File: config.mk
export PLATFORM = asap7
export DESIGN_NAME = tone_synth
export DESIGN_NICKNAME = d
export VERILOG_FILES = /design/src/rtl/tone_synth.sv
export SDC_FILE = /design/constraint.sdc
export NUM_CORES = 1
export LEC_CHECK = 0
export ABC_AREA = 1
export BUFFER_PORTS_ARGS = -buffer_cell BUFx4_ASAP7_75t_R
export CORE_AREA = 1 1 13.8 14
export CORNER = BC
export CTS_BUF_LIST = BUFx4_ASAP7_75t_R
export DETAILED_ROUTE_END_ITERATION = 8
export DIE_AREA = 0 0 14.8 15
export PLACE_DENSITY = 0.79
export REMOVE_ABC_BUFFERS = 1
export SLEW_MARGIN = 25
export SYNTH_ARGS = -nofsm -noshare
export SYNTH_HDL_FRONTEND = slang
export SYNTH_SLANG_ARGS = --single-unit
File: constraint.sdc
# times in ps, capacitances in fF
create_clock -name clk -period 310 [get_ports clk]
set_clock_uncertainty 10 [all_clocks]
set_input_delay 62 -clock clk [delete_from_list [all_inputs] [get_ports clk]]
set_output_delay 62 -clock clk [all_outputs]
set_load 2 [all_outputs]
File: src/rtl/tone_synth.sv
// rtl/tone_synth.sv - square-wave tone synthesizer with linear attack/release envelope
module tone_synth #(
    parameter int          SAMPLE_RATE = 48000,
    parameter logic [23:0] AMPLITUDE   = 24'h100000,
    parameter logic [23:0] STEP        = 24'h000400
) (
    input  logic        clk,
    input  logic        reset,
    input  logic        write_en,
    input  logic [19:0] freq,
    input  logic        write_ready,
    output logic        write,
    output logic [23:0] writedata_left,
    output logic [23:0] writedata_right
);

    localparam int          HALF   = SAMPLE_RATE / 2;
    localparam logic [20:0] HALF21 = 21'(HALF);

    typedef enum logic [1:0] {
        S_IDLE,
        S_ATTACK,
        S_SUSTAIN,
        S_RELEASE
    } state_t;

    state_t      state, state_nx;
    logic [23:0] level, level_nx;
    logic        pol, pol_nx;
    logic [16:0] acc, acc_nx;
    logic [19:0] freq_q, freq_q_nx;

    logic        accept;
    logic        fvalid;
    logic [20:0] sum;
    logic [23:0] sample;

    // The codec sets the pace: every cycle out of reset offers a sample.
    assign write  = write_ready & ~reset;
    assign accept = write_ready & ~reset;

    // Zero or at/above Nyquist is treated as "no tone" and forces a release.
    assign fvalid = (freq_q != 20'd0) && (21'(freq_q) < HALF21);

    // acc stays below HALF, so this never overflows 21 bits.
    assign sum = 21'(acc) + 21'(freq_q);

    // Registered state; everything else is derived combinationally.
    always_ff @(posedge clk) begin
        if (reset) begin
            state  <= S_IDLE;
            level  <= 24'd0;
            pol    <= 1'b1;
            acc    <= 17'd0;
            freq_q <= 20'd0;
        end else begin
            state  <= state_nx;
            level  <= level_nx;
            pol    <= pol_nx;
            acc    <= acc_nx;
            freq_q <= freq_q_nx;
        end
    end

    // Next-state: Bresenham phase stepping, then the envelope FSM.
    always_comb begin
        state_nx  = state;
        level_nx  = level;
        pol_nx    = pol;
        acc_nx    = acc;
        freq_q_nx = freq_q;

        // New frequencies are only picked up at a half-period edge so the
        // running half-cycle is never shortened or stretched mid-way.
        if (accept && (state != S_IDLE)) begin
            if (!fvalid) begin
                freq_q_nx = freq;
            end else if (sum >= HALF21) begin
                acc_nx    = 17'(sum - HALF21);
                pol_nx    = ~pol;
                freq_q_nx = freq;
            end else begin
                acc_nx    = sum[16:0];
            end
        end

        case (state)
            S_IDLE: begin
                level_nx = 24'd0;
                pol_nx   = 1'b1;
                acc_nx   = 17'd0;
                if (write_en) begin
                    freq_q_nx = freq;
                    state_nx  = S_ATTACK;
                end
            end
            S_ATTACK: begin
                if (!write_en || !fvalid) begin
                    state_nx = S_RELEASE;
                end else if (accept) begin
                    if (level >= AMPLITUDE - STEP) begin
                        level_nx = AMPLITUDE;
                        state_nx = S_SUSTAIN;
                    end else begin
                        level_nx = level + STEP;
                    end
                end
            end
            S_SUSTAIN: begin
                level_nx = AMPLITUDE;
                if (!write_en || !fvalid) begin
                    state_nx = S_RELEASE;
                end
            end
            S_RELEASE: begin
                // Retrigger keeps level and phase so the restart is click-free.
                if (write_en && fvalid) begin
                    state_nx = S_ATTACK;
                end else if (accept) begin
                    if (level <= STEP) begin
                        level_nx = 24'd0;
                        state_nx = S_IDLE;
                        acc_nx   = 17'd0;
                        pol_nx   = 1'b1;
                    end else begin
                        level_nx = level - STEP;
                    end
                end
            end
            default: begin
                state_nx = S_IDLE;
            end
        endcase
    end

    // Signed sample from polarity and magnitude; zero level gives zero output.
    always_comb begin
        sample = pol ? level : (24'd0 - level);
    end

    assign writedata_left  = sample;
    assign writedata_right = sample;

endmodule

Word level (Yosys, flattened, before mapping):

Index checks and enable logic that the tools add are counted.
W data, S select, Z words.

* input bits: 24
* flip-flop bits (word level): 64
* logic and storage cells: 77
* output and inout port bits: 49

* bitwise operators: 3
* $lt $le $gt $ge: 4
* reduce and logical (&&, ||, !) cells: 11
* $add $sub $neg: 5
* muxes and demuxes: 36
* equal/unequal tests: 13

Operators by type and width (count)
* $mux W24: 7
* $mux W17: 6
* $mux W20: 5
* $pmux W24 S4: 1
* $pmux W17 S2: 1
* $add A24 B11 Y24 const B: 1
* $ge A24 B20 Y1 const B: 1
* $le A24 B11 Y1 const B: 1
* $sub A1 B24 Y24 const A: 1
* $sub A24 B11 Y24 const B: 1
* $add A17 B20 Y21: 1
* $ge A21 B15 Y1 const B: 1
* $lt A20 B15 Y1 const B: 1
* $reduce_bool A20 Y1: 1
* $sub A17 B15 Y17 const B: 1
* $mux W2: 8
* $ne A2 B2 Y1 const B: 6
* $ne A3 B3 Y1 const B: 4
* $pmux W2 S4: 1
* $mux W1: 6
* $reduce_and A6 Y1: 1
* $eq A2 B2 Y1 const B: 2
* $reduce_and A4 Y1: 1
* $logic_and A1 B1 Y1: 3
* other kinds (8): 10

Longest topological paths before layout:

Gate-level depths: netlist of run 1.

* depth in word-level cells: 9
* mapped depth: 17
* mapped depth without buffers: 16

Worst setup path before layout of run 1:

No wires, ideal clock.

* path kind: reg-to-reg
* from: reg freq_q[1]
* to: reg freq_q[19]
* period minus slack after synthesis: 337.8 ps
* setup slack: -27.8 ps
* data required time: 284.7 ps
* cell stages (with the launch flop): 17
* path buffers: 1
* data arrival time: 312.5 ps
* library setup time: 15.3 ps
* cell sequence: DFFHQNx1 > INVx1 > FAx1 > INVx1 > NAND2x1 > AOI21x1 > NAND3x2 > NAND2x2 > XOR2x2 > NAND2x1 > NOR2x1 > AOI21x1 > OAI21x1 > OAI21x1 > BUFx6f > NAND3x1 > AOI21x1

* word-level cells in the longest chain between the ends: 7
* elaborated cells on any way between the ends: 10
* classes of those cells: add/sub: 1; order compare: 2; mux: 5; reduce/logical: 2

Ends and longest elaborated chain
* from (decl): line 31 `logic [19:0] freq_q, freq_q_nx;`
* from (signal assigned): line 61 `freq_q <= freq_q_nx;`
* $add A17 B20 Y21: line 46 `assign sum = 21'(acc) + 21'(freq_q);`
* $ge A21 B15 Y1: line 78 `end else if (sum >= HALF21) begin`
* $mux W20: line 78
* $mux W20 *: line 76 `if (!fvalid) begin`
* $mux W20 *: line 75 `if (accept && (state != S_IDLE)) begin`
* $mux W20: line 92 `if (write_en) begin`
* $mux W20 *: line 87 `case (state)`

Every way passes the cells marked *; elsewhere a longest branch is shown, timed or not.
A chain may end at the register's enable or synchronous reset.

Worst setup path in the final report of run 1:

* from: reg freq_q[3]
* to: reg freq_q[1]

The elaborated chain is that of the path after synthesis.

==> run_results.csv, run 1 <==
group,metric,value,unit
placed_design,place.gp.congestion,0.592,
clocking,clock_sink_count,54,
placed_design,numPortBuffers,52,
detailed_routing,first_pass_iters,4,
critical_path,cp-start-kind,"flop",
timing,fin_crit_sh,106,%
floorplanning,die_h,15,um
floorplanning,num_rows,47,
global_routing,grt_max_degree,32,
detailed_routing,vias,6694,
clocking,clock-root-buffer,"BUFx4",
power_and_ir_drop,power_density,23700,nW/um^2
detailed_routing,drt_iter0_markers,105,
global_routing,grt_pass1_vias,6485,
timing,hold_viol_final,0,
final_layout,num_antenna_cells,0,
global_routing,grt_overflow,0,
floorplanning,die_area,222,um^2
detailed_routing,antenna_left,0,
timing,worst_slew_pin_slew,104,ps
detailed_routing,vias_per_cell,6.75,
outcome,status,"complete, but fails checks",
timing,slew_violations,0,
critical_path,critPathMaxFanout,13,
yosys,syn_area_per_cell,0.116,um^2
timing,setup_violations,44,
final_layout,multiInputGateArea,63.4,um^2
timing,slew_headroom,67.5,%
timing,whs,18.9,ps
yosys,yosysSeqAreaShare,18.0,%
clocking,cts_buffer_depth,2,
clocking,cts_tree,"built",
timing,rsz0062_at_grt,"yes",
critical_path,cp.required,335,ps
timing,worst_slack,-18.5,ps
critical_path,path_common_cell,"OAI21x1",
yosys,synth_cell_types,42,
final_layout,register_area,15.9,um^2
critical_path,slowest_delay,57,ps
critical_path,crit_chain,"XOR2x2 > BUFx3 > NAND2x1 > NOR2x1 > OAI21x1 > XOR2x2 > OAI21x1 > OAI21x1 > NAND2x1 > OAI21x1 > AOI21x1 > AOI21x1 > BUFx6f > OAI21x1 > AOI21x1",
final_layout,final_common_cell,"BUFx3",
global_routing,grt.total_usage,10.4,%
clocking,clk_latency,47,ps
floorplanning,io_pins,73,
critical_path,cpMaxStageDelayCell,"DFFHQNx2",
global_routing,grt_pass1_wl,2.99,mm
floorplanning,core,162,um^2
yosys,synth_ff_type,"DFFHQNx1",
timing,setup_tns,-404,ps
yosys,synthArstFlopShare,0,%
final_layout,final_area,106,um^2
placed_design,dpl.cell_count,942,
outcome,violations,"negative setup slack",
yosys,netlist_instances,758,
final_layout,fin_cells,991,
floorplanning,start_util,54.2,%
clocking,cts_hold_buf,0,
critical_path,worstSetupPathType,"flop to flop",
final_layout,area_delta_synth_final,20.9,%
hold_path,min_path_type,"primary input to flop",
timing,period_needed,328,ps
final_layout,drive_above_1_share,39.6,%
power_and_ir_drop,vdd_drop_max,8.60,mV
detailed_routing,drc,0,
timing,max_freq,3.04,GHz
yosys,synth_area,87.7,um^2
placed_design,hpwl,1.51,mm
clocking,cts_max_level,2,
clocking,clk_pin_slew,25,ps
floorplanning,die_w,14.8,um
final_layout,fin_nets,921,
critical_path,arrival,353,ps
power_and_ir_drop,leakagePower,76.9,nW
critical_path,end_kind,"flop",
detailed_routing,wl_per_cell,1.90,um
clocking,numCtsBuffers,5,
detailed_routing,drt-total-wl,1.89,mm
job,maxCapViolCount,0,
yosys,ys_ff_latch,54,
final_layout,final_cell_mix,"115 x BUFx3, 92 x INVx1, 74 x NOR2x1, 74 x AOI21x1, 66 x NAND2x1",
placed_design,placed_cell_area,98.3,um^2
yosys,synth_warnings,1,
final_layout,fillers,787,
-- sequential cells by signal (all words and copies together), names as in the netlist --
signal,count
pol,1
level,14
freq_q,20
state,2
acc,17
-- cell type report --
class / instances / area share (%)
inverters: 98 / 4.14
multi-input cells: 537 / 59.7
flip-flops and latches: 54 / 15.0
clock inverters: 3 / 0.481
tie cells: 20 / 0.825
clock buffers: 5 / 0.481
repair buffers: 180 / 16.8
well taps: 94 / 2.58
-- synthesized netlist by cell type, types with 2 or more instances --
master     n  share of area (%)
OA21x2    16                1.9
DFFHQNx1  54                 18
AND4x1     4               0.47
NAND3x1   14                2.6
AND2x2    21                2.1
BUFx2     55                4.6
NAND3x2   12                4.0
BUFx16f    2               0.73
INVx1     95                4.7
OR2x2      2               0.20
NOR2x1    76                7.6
OR4x1      7               0.81
XNOR2x2   13                2.4
BUFx3      2               0.20
AND5x1     3               0.40
AO21x1    51                5.1
OAI21x1   64                8.5
INVx2      2               0.13
XOR2x2    39                7.1
NAND2x1   75                7.5
AOI21x1   74                9.8
XOR2x1     5                1.0
BUFx6f     5               0.83
NAND2x2    9                1.5
NOR2x2     7                1.2
NOR3x1     8                1.5
AND3x1    24                2.4
OA211x2    5               0.66
-- per-stage QoR --
stage                     power (W)  worst slack [ps]  util (%)
after floorplan             0.00168              -113         -
after global placement      0.00206             -3.28      60.8
after detailed placement    0.00207             -9.01      60.8
after CTS                   0.00238             -12.5      63.3
after global routing        0.00258             -25.5      65.6
final                       0.00251             -18.5      65.6
-- worst max-delay path, delay by kind of cell (launching register included) --
kind | cells | cell delay [ps]
compound gates | 8 | 111
xor+xnor | 2 | 62
simple gates | 3 | 30
flops | 1 | 57
buf+inv | 2 | 36
-- timing repair --
item,in CTS,in global routing
gates resized for setup,36,45
pin swaps,14,53
endpoints found under the setup margin,44,49
cloned,0,1
setup buffers,21,20
-- power breakdown --
part / leakage, nW / internal, W / switching (W)
Clock: 0.610 / 0.0000474 / 0.000102
Combinational: 67.2 / 0.000948 / 0.000960
Sequential: 9.13 / 0.000377 / 0.0000746
Total: 76.9 / 0.00137 / 0.00114
-- final timing paths --
kind	from	end	slack, ps	depth (start not counted)
worst max-delay path	freq_q[3]	freq_q[1]	-18	15
worst min-delay path	freq[18]	freq_q[18]	19	3
worst max register to register	freq_q[3]	freq_q[1]	-18	15
worst min register to register	acc[14]	acc[14]	39	2
-- routing by layer --
| layer | vias to the layer above | track usage [%] | routed length [um] |
|---|---|---|---|
| M7 | - | 0 | 0 |
| M6 | 0 | 0 | 0 |
| M5 | 0 | 2.27 | 40 |
| M4 | 47 | 2.43 | 148 |
| M3 | 362 | 23.2 | 1040 |
| M2 | 3628 | 21.8 | 660 |
| M1 | 2657 | - | - |
-- cells by family after synthesis --
kind of cell	synth area share, %
AND/OR/NAND/NOR	32.3
other	0.0499
adder cells (fa/ha/maj)	0.233
AO/OA/AOI/OAI	26.9
XOR/XNOR	10.5
flip-flops	18.0
buffers and inverters	12.1
Note: power is estimated with default switching activity, not from simulation.
==> run 2, diff against run 1 <==
--- a/config.mk
+++ b/config.mk
@@ -7,12 +7,14 @@
 export LEC_CHECK = 0
 export ABC_AREA = 1
 export BUFFER_PORTS_ARGS = -buffer_cell BUFx4_ASAP7_75t_R
-export CORE_AREA = 1 1 13.8 14
+export CELL_PAD_IN_SITES_DETAIL_PLACEMENT = 0
+export CELL_PAD_IN_SITES_GLOBAL_PLACEMENT = 1
+export CORE_AREA = 1 1 15.4 15.6
 export CORNER = BC
 export CTS_BUF_LIST = BUFx4_ASAP7_75t_R
 export DETAILED_ROUTE_END_ITERATION = 8
-export DIE_AREA = 0 0 14.8 15
-export PLACE_DENSITY = 0.79
+export DIE_AREA = 0 0 16.4 16.6
+export PLACE_DENSITY_LB_ADDON = 0.1
 export REMOVE_ABC_BUFFERS = 1
 export SLEW_MARGIN = 25
 export SYNTH_ARGS = -nofsm -noshare
==> run 2 against run 1 <==
The flow still finishes with violations (negative setup slack). Clock power is 7% lower. Critical path depth is 2 higher. Flip-flop and latch count unchanged. Sequential share of layout area is 0.25 points lower. Setup slack better by 4.2 ps. Global-route usage decreased by 1.3 points. Register-to-register slack better by 4 ps. Sequential power about the same. Cell area grew 1.7%. First-iteration DRC count increased by 24%. Die area increased by 23%. Highest routed layer unchanged.
==> run_results.csv, run 2 (same netlist as run 1, synthesis figures left out) <==
group,metric,value,unit
outcome,status,"complete, but fails checks",
outcome,violations,"negative setup slack",
final_layout,fin_nets,946,
global_routing,globalRoutem3Util,20.4,%
global_routing,grt.total_usage,9.06,%
hold_path,holdPathStages,3,
timing,period_needed,324,ps
placed_design,place.gp.congestion,0.569,
detailed_routing,antenna_left,0,
floorplanning,core,206,um^2
detailed_routing,drt-total-wl,1.99,mm
hold_path,hold_start,"freq[1]",
critical_path,arrival,348,ps
placed_design,pre_cts_slack,-9.33,ps
critical_path,end_kind,"flop",
critical_path,slowest_delay,44,ps
clocking,cts_max_level,2,
floorplanning,die_h,16.6,um
power_and_ir_drop,p_clk_share,5.5,%
clocking,numCtsBuffers,5,
critical_path,r2r-end,"freq_q[14]",
final_layout,largest_reg_flops,20,
critical_path,crit_chain,"NOR2x1 > FAx1 > INVx1 > BUFx3 > NAND2x1 > NOR2x1 > OAI21x1 > XOR2x2 > OAI21x1 > OAI21x1 > NAND2x1 > OAI21x1 > AOI21x1 > AOI21x1 > BUFx6f > OAI21x1 > AOI21x1",
power_and_ir_drop,vdd_drop_max,5.35,mV
global_routing,grt-busiest-layer,"M3",
final_layout,final_common_cell,"BUFx3",
floorplanning,start_util,42.7,%
critical_path,critPathMaxFanout,7,
power_and_ir_drop,comb_power_share,76.2,%
global_routing,grt_max_degree,32,
clocking,clock_sink_count,54,
critical_path,reg2reg_depth,17,
critical_path,cp-start-kind,"flop",
global_routing,grtUsagem2,19.2,%
timing,slew_violations,0,
final_layout,final_cell_mix,"141 x BUFx3, 94 x INVx1, 76 x NOR2x1",
placed_design,dpl.cell_count,985,
final_layout,reg_top3,"freq_q x20, acc x17, level x14",
power_and_ir_drop,p_seq_share,18.3,%
timing,max_freq,3.08,GHz
critical_path,r2r-start,"freq_q[0]",
final_layout,fin_cells,1028,
critical_path,cpMaxStageDelayCell,"DFFHQNx1",
timing,hold_viol_final,0,
timing,slew_headroom,64.0,%
timing,fin_crit_sh,105,%
clocking,clk_pin_slew,24,ps
power_and_ir_drop,p_switching,0.00111,W
clocking,cts_buffer_depth,2,
timing,worst_slew_pin_slew,115,ps
clocking,cts_tree,"built",
timing,rsz0062_at_grt,"yes",
final_layout,top_register,"freq_q",
final_layout,drive_above_1_share,40.2,%
placed_design,hpwl,1.65,mm
clocking,clock-root-buffer,"BUFx4",
global_routing,grt_pass1_wl,3.18,mm
detailed_routing,vias,6615,
power_and_ir_drop,power.internal,0.00137,W
detailed_routing,wl_per_cell,1.94,um
clocking,cts_hold_buf,0,
floorplanning,die_area,272,um^2
critical_path,path_buf_inv,3,
hold_path,min_path_type,"primary input to flop",
detailed_routing,drt_iter0_markers,130,
clocking,clk_latency,47,ps
critical_path,rrSetupSlack,-14,ps
power_and_ir_drop,power_density,23000,nW/um^2
floorplanning,io_pins,73,
timing,whs,19.8,ps
critical_path,path_common_cell,"OAI21x1",
job,maxCapViolCount,0,
timing,worst_slack,-14.2,ps
critical_path,cp.required,334,ps
placed_design,numPortBuffers,52,
power_and_ir_drop,p_sw_share,44.8,%
power_and_ir_drop,leakagePower,79.3,nW
detailed_routing,drc,0,
critical_path,crit_family,"compound AO/OA/AOI/OAI gates",
global_routing,grtUsagem4,2.20,%
hold_path,worstHoldEndpoint,"freq_q[1]",
floorplanning,num_rows,53,
detailed_routing,first_pass_iters,4,
timing,setup_violations,41,
floorplanning,die_w,16.4,um
final_layout,fin_util,52.5,%
global_routing,grt_pass1_vias,6495,
final_layout,area_delta_synth_final,22.9,%
detailed_routing,vias_per_cell,6.43,
critical_path,crit_path_start,"freq_q[0]",
critical_path,worstSetupPathType,"flop to flop",
final_layout,num_antenna_cells,0,
global_routing,grt_overflow,0,
run 2: cell types whose count changed in the layout (fill, tap and decap cells not counted), sizes merged:
cell and delta:
BUF +25, INV +1, CKINVDC -1
run 2: power by group through the flow:
stage | clock network [W] | registers (W) | logic [W]
3_5_place_dp | 0 | 0.000466 | 0.00165
3_3_place_gp | 0 | 0.000466 | 0.00165
6_report | 0.000138 | 0.000454 | 0.00189
4_1_cts | 0.000140 | 0.000452 | 0.00183
2_1_floorplan | 0 | 0.000485 | 0.00119
5_1_grt | 0.000147 | 0.000459 | 0.00197
run 2: worst reg2reg max path: cells and delay by family, from the launching register on:
kind | cells | stage delay [ps]
compound gates | 8 | 112
buf+inv | 3 | 50
simple gates | 4 | 45
flops | 1 | 44
xor+xnor | 1 | 30
fa+ha+maj | 1 | 22
run 2: repair_timing:
action / CTS / global route
setup buffers: 22 / 14
setup endpoints to repair: 43 / 50
pin swaps: 16 / 44
gates cloned: 0 / 1
resized for setup: 38 / 24
run 2: area by class of cell:
cell class	count	area, um^2
clock buffers	5	0.510
clock inverters	3	0.204
fillers	1163	97.7
inverters	98	4.36
multi-input cells	537	63.1
flip-flops and latches	54	15.9
well taps	106	3.09
tie cells	20	0.875
repair buffers	205	19.9
run 2: worst max-delay path by stage:
stage / to / slack [ps] / cells past startpoint
finish: freq_q[14] / -14 / 17
global route: freq_q[17] / -25 / 15
CTS: writedata_right[19] / -14 / 8
detailed placement: acc[16] / -9 / 14
global placement: acc[16] / -6 / 14
floorplan: freq_q[10] / -113 / 15
run 2: metrics by stage:
stage / area [um^2] / total power [W] / setup TNS (ps)
after global routing: 108 / 0.00257 / -778
after CTS: 106 / 0.00242 / -336
after floorplan: 82.3 / 0.00168 / -2430
after detailed placement: 101 / 0.00212 / -133
after global placement: 101 / 0.00211 / -48.9
final: 108 / 0.00248 / -343
run 2: metal layers:
metal | vias to the layer above | wire length [um] | share of wire, %
M4 | 38 | 107 | 5.4
M1 | 2710 | - | -
M3 | 226 | 1090 | 55
M7 | - | 0 | 0
M6 | 0 | 0 | 0
M2 | 3641 | 758 | 38
M5 | 0 | 37 | 1.9
==> run 3, diff against run 2 <==
--- a/config.mk
+++ b/config.mk
@@ -14,7 +14,7 @@
 export CTS_BUF_LIST = BUFx4_ASAP7_75t_R
 export DETAILED_ROUTE_END_ITERATION = 8
 export DIE_AREA = 0 0 16.4 16.6
-export PLACE_DENSITY_LB_ADDON = 0.1
+export PLACE_DENSITY = 0.9
 export REMOVE_ABC_BUFFERS = 1
 export SLEW_MARGIN = 25
 export SYNTH_ARGS = -nofsm -noshare
==> run 3 against run 2 <==
Combinational power about the same. Sequential power down 1%. Final cell count down 0.49%. Hold slack worse by 0.57 ps. Sequential share of layout area about the same. Cell area down 0.64%. Critical endpoint is now freq_q[8]. Count of clock-buffer cells in the layout unchanged. The run still ends with negative setup slack unresolved. Maximum frequency down 0.72%. First-iteration DRC count down 47%. Flip-flop and latch count unchanged. Die area unchanged. Largest cell class unchanged.
==> run_results.csv, run 3 (same netlist as run 1, synthesis figures left out) <==
group,metric,value,unit
outcome,status,"complete, but fails checks",
outcome,violations,"negative setup slack",
placed_design,pre_cts_slack,-8.36,ps
power_and_ir_drop,p_seq_share,18.0,%
clocking,cts_tree,"built",
critical_path,arrival,352,ps
placed_design,hpwl,1.51,mm
critical_path,crit_chain,"NOR2x1 > FAx1 > INVx1 > NAND2x1 > AOI21x1 > AO21x1 > XOR2x2 > OAI21x1 > BUFx6f > AOI21x1 > OAI21x1 > OAI21x1 > BUFx10 > NAND3x2 > AOI21x1",
critical_path,cpMaxStageDelayCell,"DFFHQNx1",
global_routing,grt_pass1_wl,3.00,mm
floorplanning,die_w,16.4,um
clocking,cts_buffer_depth,2,
clocking,cts_max_level,2,
final_layout,fillers,1070,
detailed_routing,drc,0,
critical_path,cp.depth,15,
clocking,clk_latency,47,ps
detailed_routing,wl_per_cell,1.83,um
global_routing,grt_pass1_vias,6449,
placed_design,dpl.cell_count,975,
critical_path,worstSetupPathType,"flop to flop",
critical_path,crit_family,"compound AO/OA/AOI/OAI gates",
clocking,clock-root-buffer,"BUFx4",
final_layout,fin_util,52.1,%
timing,slew_violations,0,
timing,hold_viol_final,0,
critical_path,r2r-end,"freq_q[8]",
timing,fin_crit_sh,105,%
detailed_routing,vias,6648,
critical_path,crit_path_start,"acc[0]",
critical_path,rrSetupSlack,-17,ps
power_and_ir_drop,p_sw_share,45.0,%
critical_path,cp-start-kind,"flop",
global_routing,grt_max_degree,32,
global_routing,grt_overflow,0,
critical_path,path_buf_inv,3,
final_layout,num_antenna_cells,0,
final_layout,reg_top3,"freq_q x20, acc x17, level x14",
final_layout,area_delta_synth_final,22.2,%
final_layout,fin_cells,1023,
critical_path,slowest_delay,44,ps
power_and_ir_drop,p_clk_share,5.9,%
timing,worst_slack,-16.6,ps
critical_path,crit_end,"freq_q[8]",
timing,slew_headroom,68.4,%
critical_path,critPathMaxFanout,7,
detailed_routing,first_pass_iters,4,
floorplanning,core,206,um^2
placed_design,placed_cell_area,100,um^2
clocking,clk_pin_slew,25,ps
timing,period_needed,327,ps
detailed_routing,drt-total-wl,1.87,mm
power_and_ir_drop,p_switching,0.00112,W
timing,max_freq,3.06,GHz
clocking,cts_hold_buf,0,
detailed_routing,antenna_left,0,
job,maxCapViolCount,0,
final_layout,top_register,"freq_q",
power_and_ir_drop,leakagePower,78.0,nW
critical_path,cp.required,335,ps
power_and_ir_drop,vdd_drop_max,6.63,mV
timing,whs,19.2,ps
final_layout,largest_reg_flops,20,
placed_design,numPortBuffers,52,
final_layout,final_common_cell,"BUFx3",
critical_path,end_kind,"flop",
detailed_routing,drt_iter0_markers,69,
floorplanning,io_pins,73,
final_layout,fin_nets,941,
timing,worst_slew_pin_slew,101,ps
final_layout,final_area,107,um^2
detailed_routing,vias_per_cell,6.50,
floorplanning,die_h,16.6,um
floorplanning,start_util,42.7,%
timing,setup_violations,35,
final_layout,final_cell_mix,"139 x BUFx3, 92 x INVx1, 75 x NOR2x1",
clocking,numCtsBuffers,5,
critical_path,reg2reg_depth,15,
floorplanning,num_rows,53,
global_routing,grt.total_usage,8.50,%
power_and_ir_drop,power_density,23300,nW/um^2
final_layout,drive_above_1_share,39.6,%
critical_path,r2r-start,"acc[0]",
floorplanning,die_area,272,um^2
clocking,clock_sink_count,54,
hold_path,min_path_type,"primary input to flop",
power_and_ir_drop,power.internal,0.00137,W
placed_design,place.gp.congestion,0.579,
power_and_ir_drop,comb_power_share,76.1,%
timing,rsz0062_at_grt,"yes",
## run 3: power groups by stage
stage | combinational, W | sequential [W] | clock (W)
global placement | 0.00161 | 0.000464 | 0
floorplan | 0.00119 | 0.000485 | 0
CTS | 0.00179 | 0.000448 | 0.000148
global route | 0.00196 | 0.000454 | 0.000155
detailed placement | 0.00162 | 0.000464 | 0
finish | 0.00190 | 0.000449 | 0.000147
## run 3: stage by stage
step / TNS, ps / total power [W]
after global routing: -749 / 0.00257
after detailed placement: -101 / 0.00209
after floorplan: -2430 / 0.00168
after CTS: -235 / 0.00238
after global placement: -21.2 / 0.00208
final: -320 / 0.00249
## run 3: worst register-to-register path: stages, from the launching register on
cell	delay [ps]
DFFHQNx1	44
NOR2x1	16
FAx1	22
INVx1	15
NAND2x1	16
AOI21x1	19
AO21x1	22
XOR2x2	26
OAI21x1	12
BUFx6f	16
AOI21x1	11
OAI21x1	13
OAI21x1	22
BUFx10	27
NAND3x2	15
AOI21x1	11
## run 3: worst min-delay path by stage
| stage | startpoint | endpoint | slack [ps] | cells after the start |
|---|---|---|---|---|
| 3_5_place_dp | acc[15] | acc[15] | 41 | 2 |
| 5_1_grt | freq[2] | freq_q[2] | 17 | 3 |
| 2_1_floorplan | acc[15] | acc[15] | 39 | 2 |
| 6_report | freq[14] | freq_q[14] | 19 | 3 |
| 3_3_place_gp | acc[15] | acc[15] | 40 | 2 |
| 4_1_cts | freq[2] | freq_q[2] | 18 | 3 |
## run 3: final cells by class
type                            count  area (um^2)  share of cell area [%]
Inverter                           98         4.39                    4.10
Clock buffer                        5        0.510                   0.476
Timing Repair Buffer              200         19.3                    18.0
Tap cell                          106         3.09                    2.88
Clock inverter                      3        0.262                   0.245
Sequential cell                    54         15.8                    14.7
Multi-Input combinational cell    537         62.9                    58.7
Tie cell                           20        0.875                   0.816
## run 3: routing by layer
layer	wire length, um	track usage (%)	share of wire, %
M2	719	19.0	38
M4	131	1.77	7.0
M5	36	1.59	1.9
M6	0	0	0
M7	0	0	0
M3	981	18.5	52
## run 3: timing repair
| item | CTS | global route |
|---|---|---|
| cloned | 2 | 0 |
| setup endpoints to repair | 40 | 50 |
| pin swaps | 19 | 28 |
| hold endpoints to repair | 0 | 0 |
| setup buffers | 27 | 12 |
| gates resized for setup | 31 | 35 |
